==> config.mk <==
export PLATFORM = ihp-sg13g2
export DESIGN_NAME = axi_stream_packet_length_guard
export DESIGN_NICKNAME = d
export VERILOG_FILES = /design/src/rtl/axi_stream_guard_pkg.sv /design/src/rtl/axi_stream_packet_length_guard_skid_slice.sv /design/src/rtl/axi_stream_packet_length_guard.sv
export SDC_FILE = /design/constraint.sdc
export NUM_CORES = 1
export LEC_CHECK = 0
export BUFFER_PORTS_ARGS = -buffer_cell sg13g2_buf_2
export CORE_MARGIN = 20
export CORE_UTILIZATION = 60
export DETAILED_ROUTE_END_ITERATION = 10
export PLACE_DENSITY_LB_ADDON = 0.2
export SETUP_SLACK_MARGIN = 0.4
export SLEW_MARGIN = 40
export SYNTH_ARGS = -nofsm -noshare
export SYNTH_HDL_FRONTEND = slang
export SYNTH_SLANG_ARGS = --single-unit
export TNS_END_PERCENT = 5
==> constraint.sdc <==
create_clock -name clk -period 2.3 [get_ports clk]
set_input_delay 0.115 -clock clk [delete_from_list [all_inputs] [get_ports clk]]
set_output_delay 0.115 -clock clk [all_outputs]
set_load 0.03 [all_outputs]
==> src/rtl/axi_stream_guard_pkg.sv <==
// Shared types and helpers for the AXI-Stream packet length guard.
package axi_stream_guard_pkg;

    localparam int unsigned TRUNC_CNT_W = 16;

    typedef enum logic {
        PASS    = 1'b0,
        DISCARD = 1'b1
    } guard_state_t;

    // Increment that sticks at all-ones instead of wrapping.
    function automatic logic [TRUNC_CNT_W-1:0] sat_inc(input logic [TRUNC_CNT_W-1:0] value);
        return (value == '1) ? value : value + TRUNC_CNT_W'(1);
    endfunction

endpackage

==> src/rtl/axi_stream_packet_length_guard_skid_slice.sv <==
// Two-entry registered AXI-Stream slice: full throughput, registered ready,
// one cycle of latency when the output register is free.
module axis_skid_slice #(
    parameter int unsigned W = 9
) (
    input  logic         clk,
    input  logic         rst,
    input  logic [W-1:0] in_data,
    input  logic         in_valid,
    output logic         in_ready,
    output logic [W-1:0] out_data,
    output logic         out_valid,
    input  logic         out_ready
);

    logic [W-1:0] out_data_n;
    logic         out_valid_n;
    logic [W-1:0] skid_data;
    logic [W-1:0] skid_data_n;
    logic         skid_valid;
    logic         skid_valid_n;
    logic         in_acc_c;
    logic         out_xfer_c;

    assign in_acc_c   = in_valid && in_ready;
    assign out_xfer_c = out_valid && out_ready;

    // Output register refills from the skid first so order is preserved.
    always_comb begin
        out_data_n   = out_data;
        out_valid_n  = out_valid;
        skid_data_n  = skid_data;
        skid_valid_n = skid_valid;
        if (!out_valid || out_xfer_c) begin
            if (skid_valid) begin
                out_data_n   = skid_data;
                out_valid_n  = 1'b1;
                skid_valid_n = 1'b0;
            end else if (in_acc_c) begin
                out_data_n  = in_data;
                out_valid_n = 1'b1;
            end else begin
                out_valid_n = 1'b0;
            end
        end else if (in_acc_c) begin
            skid_data_n  = in_data;
            skid_valid_n = 1'b1;
        end
    end

    always_ff @(posedge clk) begin
        if (rst) begin
            out_data   <= '0;
            out_valid  <= 1'b0;
            skid_data  <= '0;
            skid_valid <= 1'b0;
            in_ready   <= 1'b1;
        end else begin
            out_data   <= out_data_n;
            out_valid  <= out_valid_n;
            skid_data  <= skid_data_n;
            skid_valid <= skid_valid_n;
            in_ready   <= !skid_valid_n;
        end
    end

endmodule

==> src/rtl/axi_stream_packet_length_guard.sv <==
// Caps every packet at MAX_LEN beats: forces tlast on the last allowed beat
// and swallows the remainder of the original packet up to its tlast.
module axi_stream_packet_length_guard
    import axi_stream_guard_pkg::*;
#(
    parameter int unsigned DSIZE   = 8,
    parameter int unsigned MAX_LEN = 8096
) (
    input  logic                   clk,
    input  logic                   rst,
    input  logic [DSIZE-1:0]       s_axis_tdata,
    input  logic                   s_axis_tvalid,
    input  logic                   s_axis_tlast,
    output logic                   s_axis_tready,
    output logic [DSIZE-1:0]       m_axis_tdata,
    output logic                   m_axis_tvalid,
    output logic                   m_axis_tlast,
    input  logic                   m_axis_tready,
    output logic                   trunc_pulse,
    output logic [TRUNC_CNT_W-1:0] trunc_count,
    output logic                   in_discard
);

    localparam int unsigned CW       = $clog2(MAX_LEN + 1);
    localparam logic [CW-1:0] LAST_IDX = CW'(MAX_LEN - 1);

    guard_state_t  state;
    guard_state_t  state_n;
    logic [CW-1:0] beat_cnt;
    logic [CW-1:0] beat_cnt_n;
    logic          s_acc_c;
    logic          fwd_valid_c;
    logic          fwd_last_c;
    logic          trunc_hit_c;
    logic          slice_ready;
    logic [DSIZE:0] slice_out;

    // Discarding never waits on the downstream; forwarding waits on the skid.
    assign s_axis_tready = (state == DISCARD) || slice_ready;
    assign s_acc_c       = s_axis_tvalid && s_axis_tready;

    always_comb begin
        state_n     = state;
        beat_cnt_n  = beat_cnt;
        fwd_valid_c = 1'b0;
        fwd_last_c  = s_axis_tlast;
        trunc_hit_c = 1'b0;
        case (state)
            PASS: begin
                fwd_valid_c = s_axis_tvalid;
                if (beat_cnt == LAST_IDX) begin
                    fwd_last_c = 1'b1;
                end
                if (s_acc_c) begin
                    if (s_axis_tlast) begin
                        beat_cnt_n = '0;
                    end else if (beat_cnt == LAST_IDX) begin
                        beat_cnt_n  = '0;
                        trunc_hit_c = 1'b1;
                        state_n     = DISCARD;
                    end else begin
                        beat_cnt_n = beat_cnt + CW'(1);
                    end
                end
            end
            DISCARD: begin
                if (s_acc_c && s_axis_tlast) begin
                    state_n    = PASS;
                    beat_cnt_n = '0;
                end
            end
            default: begin
                state_n    = PASS;
                beat_cnt_n = '0;
            end
        endcase
    end

    always_ff @(posedge clk) begin
        if (rst) begin
            state       <= PASS;
            beat_cnt    <= '0;
            trunc_pulse <= 1'b0;
            trunc_count <= '0;
            in_discard  <= 1'b0;
        end else begin
            state       <= state_n;
            beat_cnt    <= beat_cnt_n;
            trunc_pulse <= trunc_hit_c;
            in_discard  <= (state_n == DISCARD);
            if (trunc_hit_c) begin
                trunc_count <= sat_inc(trunc_count);
            end
        end
    end

    axis_skid_slice #(
        .W (DSIZE + 1)
    ) u_slice (
        .clk       (clk),
        .rst       (rst),
        .in_data   ({fwd_last_c, s_axis_tdata}),
        .in_valid  (fwd_valid_c),
        .in_ready  (slice_ready),
        .out_data  (slice_out),
        .out_valid (m_axis_tvalid),
        .out_ready (m_axis_tready)
    );

    assign m_axis_tlast = slice_out[DSIZE];
    assign m_axis_tdata = slice_out[DSIZE-1:0];

endmodule
==> flow_metrics.py, run 1 <==
metrics = {
    "synthesis": {
        "avgSynthCellArea_um2": 16.8,
        "synth.area.top_cells": "dfrbpq_1 (52%), nor2_1 (6.7%), mux2_1 (5.2%), nand2_1 (4.0%), a21oi_1 (3.5%)",
        "yosys_warnings": 1,
        "synth_cell_types": 28,
        "synth_cells": 291,
        "ys_seq_area_share_pct": 52.2,
        "synthesis.area_um2": 4880,
        "yosysTopAreaCell": "dfrbpq_1",
        "yosysTopAreaCellShare_pct": 52.2,
        "ys_ff_latch": 52,
    },
    "floorplan": {
        "core_area_um2": 7800,
        "dieArea_um2": 17000,
        "dieHeight_um": 130,
        "ioPinCount": 42,
        "taps": 0,
        "die_w_um": 130,
        "rows": 23,
        "start_util_pct": 62.6,
    },
    "worst_setup_path": {
        "path_depth": 5,
        "worst_path_largest_cell_delay_ps": 290,
        "cp-end-kind": "register",
        "rr_endpoint": "trunc_count[5]",
        "crit_fanout": 7,
        "path_cells": "nand4_1, nor2_2, nand3_1, nor4_1, mux2_1",
        "cp_top_family": "simple AND/OR/NAND/NOR gates",
        "endpoint": "trunc_count[5]",
        "crit_start": "beat_cnt[8]",
        "critPathSlowestCell": "nand3_1",
        "cp.required_ps": 2410,
        "criticalPathCategory": "register to register",
        "rr_worst_depth": 5,
        "crit_arrival_ps": 1590,
        "rrSetupSlack_ps": 820,
        "path_buf_inv": 0,
        "r2r_start": "beat_cnt[8]",
        "crit_path_start_kind": "register",
    },
    "power": {
        "power_mw": 1.68,
        "p_per_area_nw_per_um2": 292,
        "ir_worst_vdd_uv": 6890,
        "p_leak_nw": 149,
    },
    "placed_design": {
        "portBuffers": 41,
        "place_ws_ps": 863,
        "hpwl_mm": 6.42,
        "routabilityCongestion": 0.512,
    },
    "clocking": {
        "cts_root_buf": "buf_4",
        "clockBufferDepth": 2,
        "cts_tree": "built",
        "postCtsSetupBuffers": 0,
        "cts_buffers": 9,
        "clk_pin_slew_ps": 50,
        "cts.repair.resized": 0,
        "cts_hold_buf": 0,
        "clkLatencyLatePin_ps": 230,
        "htreeDepth": 3,
        "cts.sinks": 52,
    },
    "cells_and_area": {
        "final_core_util_pct": 73.8,
        "antennaDiodeCount": 0,
        "syn2layout_area_growth_pct": 17.9,
        "drive_gt1_share_pct": 13.6,
        "fillCellCount": 367,
        "layout.nets": 407,
    },
    "timing": {
        "fin_hold_ws_ps": 63.9,
        "drv_fanout": 0,
        "timing.final.crit_share_pct": 64.4,
        "fin_ws_ps": 818,
        "report.final.slew_viol_count": 0,
        "clock.fmax_ghz": 0.675,
        "rsz0062_at_grt": "no",
        "clock_skew_ps": 4.27,
        "setup_tns_ps": 0,
        "setup_viol": 0,
        "max-slew-margin-rel_pct": 86.6,
        "hold_viol_final": 0,
        "tightest_slew_ps": 337,
        "period_needed_ps": 1480,
    },
    "detailed_routing": {
        "antenna_left": 0,
        "viasPerCell": 5.65,
        "wl_metal4_um": 329,
        "wl_per_cell_um": 20.8,
        "wl_metal2_mm": 4.38,
        "vias": 2238,
        "firstDrtPassIters": 4,
        "drcViolationCount": 0,
        "wirelength_mm": 8.25,
        "wl_metal3_mm": 3.52,
        "drtIter0Drc": 85,
    },
    "global_route": {
        "grt_max_degree": 9,
        "grt.overflow.total": 0,
        "grt_pass1_vias": 2147,
        "grt_pass1_wl_mm": 13.1,
        "antenna_found_initial": 0,
        "grt_usage_pct": 6.80,
    },
    "flow_run": {
        "drv_cap": 0,
    },
    "hold_path": {
        "hold_class": "primary input to register",
    },
    "status": {
        "status": "complete, no violations",
    },
}
## cells by family (layout without fill, tap and decap cells)
family	count (synthesis)	after routing	synth area share, %
other cells	1	52	0.149
mux	14	14	5.20
xor+xnor	12	12	3.57
flops	52	52	52.2
simple gates	159	159	29.6
buf+inv	23	77	3.45
compound gates	30	30	5.87
## through the flow
stage	area (um2)	cells
5_1_grt	5760	396
3_3_place_gp	5610	383
3_5_place_dp	5610	383
6_report	5760	396
2_1_floorplan	5250	342
4_1_cts	5760	396
## power by group
| part | switching [mW] | internal [mW] |
|---|---|---|
| clock network | 0.184 | 0.149 |
| logic | 0.0627 | 0.0339 |
| registers | 0.00752 | 1.24 |
| total | 0.254 | 1.42 |
## cell usage after synthesis
cell       n
nor2_1    45
nor3_1    16
xor2_1    11
dfrbpq_1  52
or3_1      5
buf_2      1
and2_1     4
nand3b_1   3
o21ai_1    8
nor2_2     4
a221oi_1   2
nand2_1   27
tiehi      1
inv_1      9
a21oi_1   19
and4_1     9
buf_1     12
or2_1      4
nand4_1   11
nand3_1   13
nor4_1     2
and3_1     7
mux2_1    14
a21o_1     1
xnor2_1    1
nor2b_1    5
nand2b_1   4
buf_8      1
## worst min-delay path by stage
stage	to	cells after the start	from
after floorplan	u_slice.skid_data[0]	2	s_axis_tdata[0]
after global placement	u_slice.skid_data[3]	2	u_slice.skid_data[3]
after detailed placement	u_slice.skid_data[6]	2	u_slice.skid_data[6]
after CTS	u_slice.skid_data[7]	3	s_axis_tdata[7]
after global routing	u_slice.skid_data[3]	3	s_axis_tdata[3]
final	u_slice.skid_data[3]	3	s_axis_tdata[3]
## worst reg2reg max path, delay by kind of cell (launching register included)
family | cells | stage delay, ps
simple gates | 4 | 930
mux | 1 | 200
flops | 1 | 230
## metal layers
metal | up-vias | global-route usage [%] | share of wire (%)
Metal1 | 1207 | - | -
Metal2 | 966 | 18.1 | 53
Metal3 | 63 | 10.1 | 43
Metal4 | 2 | 0 | 4.0
Metal5 | - | 0 | 0.21
## cell usage in the layout (no fill, tap or decap), drive strengths merged, types with 5 or more instances in the layout
master  instances
and4            9
nor2           49
o21ai           8
and3            7
inv            13
xor2           11
mux2           14
nor3           16
nand2          27
or3             5
nand3          13
a21oi          19
nand4          11
dfrbpq         52
tiehi          52
buf            64
nor2b           5
## sequential cells by signal, indices dropped and copies added (netlist names)
register and count:
state 1, u_slice.in_ready 1, u_slice.out_data 9, u_slice.skid_valid 1, trunc_count 16, beat_cnt 13, trunc_pulse 1, u_slice.skid_data 9
u_slice.out_valid 1
## final cells by class
class                      instances  area [um2]  share of cell area [%]
timing repair buffer              55         474                    8.22
sequential                        52        2550                    44.2
clock buffer                       9         131                    2.27
multi-input combinational        215        2160                    37.5
clock inverter                     4        21.8                   0.378
inverter                           9        49.0                   0.850
tie                               52         377                    6.55
Note: power is estimated with default switching activity, not from simulation.
==> run 2, diff against run 1 <==
--- a/config.mk
+++ b/config.mk
@@ -7,7 +7,7 @@
 export LEC_CHECK = 0
 export BUFFER_PORTS_ARGS = -buffer_cell sg13g2_buf_2
 export CORE_MARGIN = 20
-export CORE_UTILIZATION = 60
+export CORE_UTILIZATION = 57
 export DETAILED_ROUTE_END_ITERATION = 10
 export PLACE_DENSITY_LB_ADDON = 0.2
 export SETUP_SLACK_MARGIN = 0.4
==> constraint.sdc (replaced) <==
create_clock -name clk -period 1.4 [get_ports clk]
set_input_delay 0.07 -clock clk [delete_from_list [all_inputs] [get_ports clk]]
set_output_delay 0.07 -clock clk [all_outputs]
set_load 0.03 [all_outputs]
==> flow_metrics.py, run 2 (synthesized netlist as in run 1, its figures left out) <==
metrics = {
    "status": {
        "status": "complete, no violations",
    },
    "clocking": {
        "htreeDepth": 3,
        "clkLatencyLatePin_ps": 230,
        "cts_tree": "built",
        "clockBufferDepth": 2,
        "cts.sinks": 52,
        "cts_root_buf": "buf_4",
        "cts_buffers": 9,
        "clk_pin_slew_ps": 50,
    },
    "hold_path": {
        "hold_class": "primary input to register",
    },
    "detailed_routing": {
        "firstDrtPassIters": 4,
        "wl_per_cell_um": 21.2,
        "viasPerCell": 5.59,
        "drtIter0Drc": 131,
        "wl_metal2_mm": 4.85,
        "routed.top_layer": "Metal5",
        "vias": 2408,
        "wl_metal4_um": 435,
        "wirelength_mm": 9.12,
        "wl_metal3_mm": 3.79,
        "antenna_left": 0,
        "drcViolationCount": 0,
    },
    "timing": {
        "drv_fanout": 0,
        "setup_tns_ps": 0,
        "timing.final.crit_share_pct": 87.5,
        "tightest_slew_ps": 216,
        "rsz0062_at_grt": "yes",
        "period_needed_ps": 1230,
        "setup_viol": 0,
        "report.final.slew_viol_count": 0,
        "fin_ws_ps": 175,
        "clock_skew_ps": 6.29,
        "clock.fmax_ghz": 0.816,
        "max-slew-margin-rel_pct": 91.4,
        "hold_viol_final": 0,
    },
    "power": {
        "p_leak_nw": 145,
        "p_per_area_nw_per_um2": 456,
        "ir_worst_vdd_uv": 3290,
    },
    "global_route": {
        "antenna_found_initial": 0,
        "grt_max_degree": 9,
        "grt.overflow.total": 0,
        "grt_pass1_vias": 2389,
        "grt_usage_pct": 7.17,
        "grt_pass1_wl_mm": 14.4,
    },
    "worst_setup_path": {
        "criticalPathCategory": "register to register",
        "crit_path_start_kind": "register",
        "crit_arrival_ps": 1340,
        "worst_path_largest_cell_delay_ps": 210,
        "critPathSlowestCell": "dfrbpq_2",
        "cp.required_ps": 1520,
        "cp-end-kind": "register",
        "crit_fanout": 5,
        "path_cells": "nand4_1, nor2_2, nand3_1, buf_1, nor4_2, mux2_1",
    },
    "cells_and_area": {
        "final_cell_mix": "tiehi (52), buf_2 (51), nor2_1 (45)",
        "top_register": "trunc_count",
        "top_regs": "trunc_count x16, beat_cnt x13",
        "multi_input_comb_area_um2": 2220,
        "antennaDiodeCount": 0,
        "ff_latch_area_um2": 2580,
        "final_common_cell": "tiehi",
        "largest_reg_flops": 16,
        "drive_gt1_share_pct": 22.3,
        "syn2layout_area_growth_pct": 26.6,
        "fillCellCount": 350,
        "layout.nets": 439,
    },
    "floorplan": {
        "taps": 0,
        "core_area_um2": 8010,
        "dieArea_um2": 17600,
        "die_w_um": 133,
        "start_util_pct": 61.0,
        "dieHeight_um": 133,
        "ioPinCount": 42,
        "rows": 23,
    },
    "placed_design": {
        "portBuffers": 41,
        "routabilityCongestion": 0.505,
        "place_ws_ps": 61.5,
        "hpwl_mm": 6.55,
    },
    "flow_run": {
        "drv_cap": 0,
    },
}
[run 2: changes by cell type in the layout (fill, tap and decap cells not counted), moves of 3 or more]
| cell | delta |
|---|---|
| dlygate4sd3_1 | +3 |
| nor3_2 | +3 |
| buf_2 | +10 |
| nor3_1 | -3 |
| dfrbpq_1 | -17 |
| and4_2 | +6 |
| and4_1 | -6 |
| buf_1 | +20 |
| dfrbpq_2 | +17 |
[run 2: per-layer routing]
metal,GRT usage [%],up-vias
Metal1,-,1269
Metal2,18.8,1057
Metal3,10.5,77
Metal4,0.538,5
Metal5,0,-
[run 2: path summary, 6_finish.rpt]
check	startpoint	to	depth (start not counted)	slack [ps]
max	beat_cnt[2]	trunc_count[5]	6	170
min reg2reg	u_slice.skid_data[0]	u_slice.skid_data[0]	2	310
min	s_axis_tdata[0]	u_slice.skid_data[0]	3	20
max reg2reg	beat_cnt[2]	trunc_count[5]	6	170
[run 2: where the power goes]
part | switching (mW) | internal (mW)
Sequential | 0.0129 | 2.04
Clock | 0.328 | 0.270
Combinational | 0.107 | 0.0638
Total | 0.447 | 2.37
[run 2: per-stage QoR]
step           util [%]  power (mW)  std cells  hold slack [ps]  cell area [um2]
2_1_floorplan         -        2.18        342              176             5260
3_3_place_gp       70.7        2.24        389              247             5660
3_5_place_dp       70.7        2.24        389              248             5660
4_1_cts            76.3        2.83        427             1.31             6110
5_1_grt            77.2        2.91        431            0.143             6190
6_report           77.2        2.82        431             17.3             6190
[run 2: repair_timing]
| action | CTS | global route |
|---|---|---|
| pin swaps | 21 | 5 |
| setup buffers | 22 | 1 |
| hold buffers | 0 | 3 |
| endpoints found under the hold margin | 0 | 3 |
| resized for setup | 33 | 2 |
| setup endpoints to repair | 45 | 47 |
[run 2: critical path, delay by kind of cell (launching register included)]
family                 cells  cell delay (ps)
muxes                      1              180
and+or+nand+nor            4              600
DFF                        1              210
buffers and inverters      1              120
[run 2: area by class of cell]
class / count / area share [%]
Clock buffer: 12 / 2.46
Clock inverter: 4 / 0.352
Inverter: 9 / 0.792
Multi-Input combinational cell: 215 / 35.9
Sequential cell: 52 / 41.7
Tie cell: 52 / 6.10
Timing Repair Buffer: 87 / 12.7
==> run 3, diff against run 2 <==
--- a/config.mk
+++ b/config.mk
@@ -14,5 +14,6 @@
 export SLEW_MARGIN = 40
 export SYNTH_ARGS = -nofsm -noshare
 export SYNTH_HDL_FRONTEND = slang
+export SYNTH_HIERARCHICAL = 1
 export SYNTH_SLANG_ARGS = --single-unit
 export TNS_END_PERCENT = 5
==> flow_metrics.py, run 3 <==
metrics = {
    "floorplan": {
        "rows": 24,
        "die_w_um": 135,
        "taps": 0,
        "core_area_um2": 8530,
        "start_util_pct": 59.7,
        "dieHeight_um": 135,
        "dieArea_um2": 18100,
        "ioPinCount": 42,
    },
    "synthesis": {
        "synth_flop_cell": "dfrbpq_1",
        "yosys.area_share.simple_pct": 26.0,
        "yosys_warnings": 4,
        "ys_seq_area_share_pct": 50.0,
        "synth.area.top_cells": "dfrbpq_1 (50%), mux2_1 (6.4%), a21oi_1 (4.8%), nor3_1 (4.8%), nor2_1 (3.7%)",
        "synth_compound_area_share_pct": 9.32,
        "yosysTopAreaCell": "dfrbpq_1",
        "yosysTopAreaCellShare_pct": 50.0,
        "synthesis.area_um2": 5100,
        "synth_cells": 296,
        "avgSynthCellArea_um2": 17.2,
        "ys_ff_latch": 52,
        "synth_cell_types": 36,
        "synthMuxAreaShare_pct": 6.41,
        "synth_comb_area_leader": "simple AND/OR/NAND/NOR gates",
        "synth_most_common_cell": "dfrbpq_1",
        "synthTopCellsByCount": "dfrbpq_1 (52), a21oi_1 (27), nor3_1 (27)",
        "synth_xor_area_share_pct": 2.85,
    },
    "detailed_routing": {
        "drtIter0Drc": 249,
        "firstDrtPassIters": 4,
        "vias": 2438,
        "wl_per_cell_um": 21.4,
        "drcViolationCount": 0,
        "antenna_left": 0,
        "wirelength_mm": 9.38,
        "viasPerCell": 5.57,
    },
    "worst_setup_path": {
        "cp_top_family": "simple AND/OR/NAND/NOR gates",
        "path_cells": "and4_1, nand4_1, or4_1, buf_8, or3_1, a21oi_2",
        "path_buf_inv": 1,
        "cp.required_ps": 1510,
        "crit_fanout": 8,
        "critPathSlowestCell": "or4_1",
        "criticalPathCategory": "register to register",
        "crit_path_start_kind": "register",
        "cp-end-kind": "register",
        "crit_arrival_ps": 1360,
        "worst_path_largest_cell_delay_ps": 270,
    },
    "global_route": {
        "grt_usage_pct": 7.29,
        "grt_pass1_wl_mm": 14.8,
        "grt_max_degree": 9,
        "grt.overflow.total": 0,
        "grt_pass1_vias": 2440,
        "antenna_found_initial": 0,
    },
    "cells_and_area": {
        "fin_area_um2": 6330,
        "largest_reg_flops": 16,
        "final_core_util_pct": 74.1,
        "layout.nets": 446,
        "top_regs": "trunc_count x16, beat_cnt x13",
        "syn2layout_area_growth_pct": 24.1,
        "antennaDiodeCount": 0,
        "final_cell_mix": "tiehi (52), dfrbpq_1 (44), buf_1 (43), buf_2 (43)",
        "top_register": "trunc_count",
        "final_common_cell": "tiehi",
        "drive_gt1_share_pct": 18.7,
    },
    "clocking": {
        "cts.sinks": 52,
        "htreeDepth": 3,
        "cts_root_buf": "buf_4",
        "clockBufferDepth": 2,
        "clk_pin_slew_ps": 50,
        "cts_buffers": 9,
        "cts_tree": "built",
        "clkLatencyLatePin_ps": 240,
    },
    "hold_path": {
        "hold_class": "primary input to register",
    },
    "timing": {
        "drv_fanout": 0,
        "clock_skew_ps": 5.91,
        "hold_viol_final": 0,
        "setup_viol": 0,
        "clock.fmax_ghz": 0.800,
        "setup_tns_ps": 0,
        "timing.final.crit_share_pct": 89.3,
        "max-slew-margin-rel_pct": 91.0,
        "tightest_slew_ps": 225,
        "fin_ws_ps": 150,
        "period_needed_ps": 1250,
        "report.final.slew_viol_count": 0,
        "fin_hold_ws_ps": 21.1,
        "rsz0062_at_grt": "yes",
    },
    "flow_run": {
        "drv_cap": 0,
    },
    "placed_design": {
        "hpwl_mm": 6.82,
        "portBuffers": 41,
        "place_area_um2": 5790,
        "place_ws_ps": 58.0,
        "routabilityCongestion": 0.481,
    },
    "power": {
        "ir_worst_vdd_uv": 3630,
        "p_leak_nw": 170,
        "p_per_area_nw_per_um2": 450,
    },
    "status": {
        "status": "complete, no violations",
    },
}
run 3: cell types whose count changed after synthesis, moves of 6 or more:
| cell | previous run | this run |
|---|---|---|
| a21oi_1 | 19 | 27 |
| and2_1 | 4 | 12 |
| nand2_1 | 27 | 12 |
| nand3_1 | 13 | 19 |
| nor2_1 | 45 | 26 |
| nor3_1 | 16 | 27 |
| o21ai_1 | 8 | 18 |
run 3: logic make-up (layout without fill, tap and decap cells):
kind of cell,Yosys count,after routing
flops,52,52
xor+xnor,10,10
mux,18,18
compound gates,50,50
simple gates,142,142
buf+inv,22,114
other cells,2,52
run 3: path summary, 6_finish.rpt:
check | from | endpoint | slack (ps) | depth (start not counted)
hold / removal | rst | u_slice/out_data[3] | 20 | 2
hold reg to reg | u_slice/out_data[2] | u_slice/out_data[2] | 300 | 2
setup reg to reg | beat_cnt[9] | trunc_count[10] | 150 | 6
setup / recovery | beat_cnt[9] | trunc_count[10] | 150 | 6
run 3: timing repair:
item	CTS	global route
hold endpoints to repair	0	6
setup buffers	17	4
gates resized for setup	15	5
pin swaps	10	6
hold buffers	0	6
endpoints found under the setup margin	46	49
run 3: power breakdown:
part           total, mW  internal, mW  switching, mW
registers           2.05          2.04         0.0129
logic              0.200        0.0736          0.126
clock network      0.598         0.270          0.328
run 3: worst reg2reg max path: stages (launching register included):
cell and delay (ps):
dfrbpq_2 200, and4_1 190, nand4_1 160, or4_1 270, buf_8 100, or3_1 140, a21oi_2 70
run 3: per-stage QoR:
| stage | instances | power [mW] |
|---|---|---|
| 2_1_floorplan | 346 | 2.22 |
| 3_3_place_gp | 395 | 2.26 |
| 3_5_place_dp | 395 | 2.26 |
| 4_1_cts | 428 | 2.86 |
| 5_1_grt | 438 | 2.96 |
| 6_report | 438 | 2.85 |
run 3: final cells by class:
type                    count  area (um2)
flip-flops and latches     52        2560
multi-input cells         220        2340
fillers                   396        2210
repair buffers             92         840
tie cells                  52         377
clock buffers              12         152
inverters                   6        32.7
clock inverters             4        21.8
run 3: routing by layer:
metal   vias up  routed length, um  global-route usage, %
Metal5        -                  0                      0
Metal4        0                200                      0
Metal3       39               3720                   10.1
Metal2     1085               5460                   20.4
Metal1     1314                  -                      -
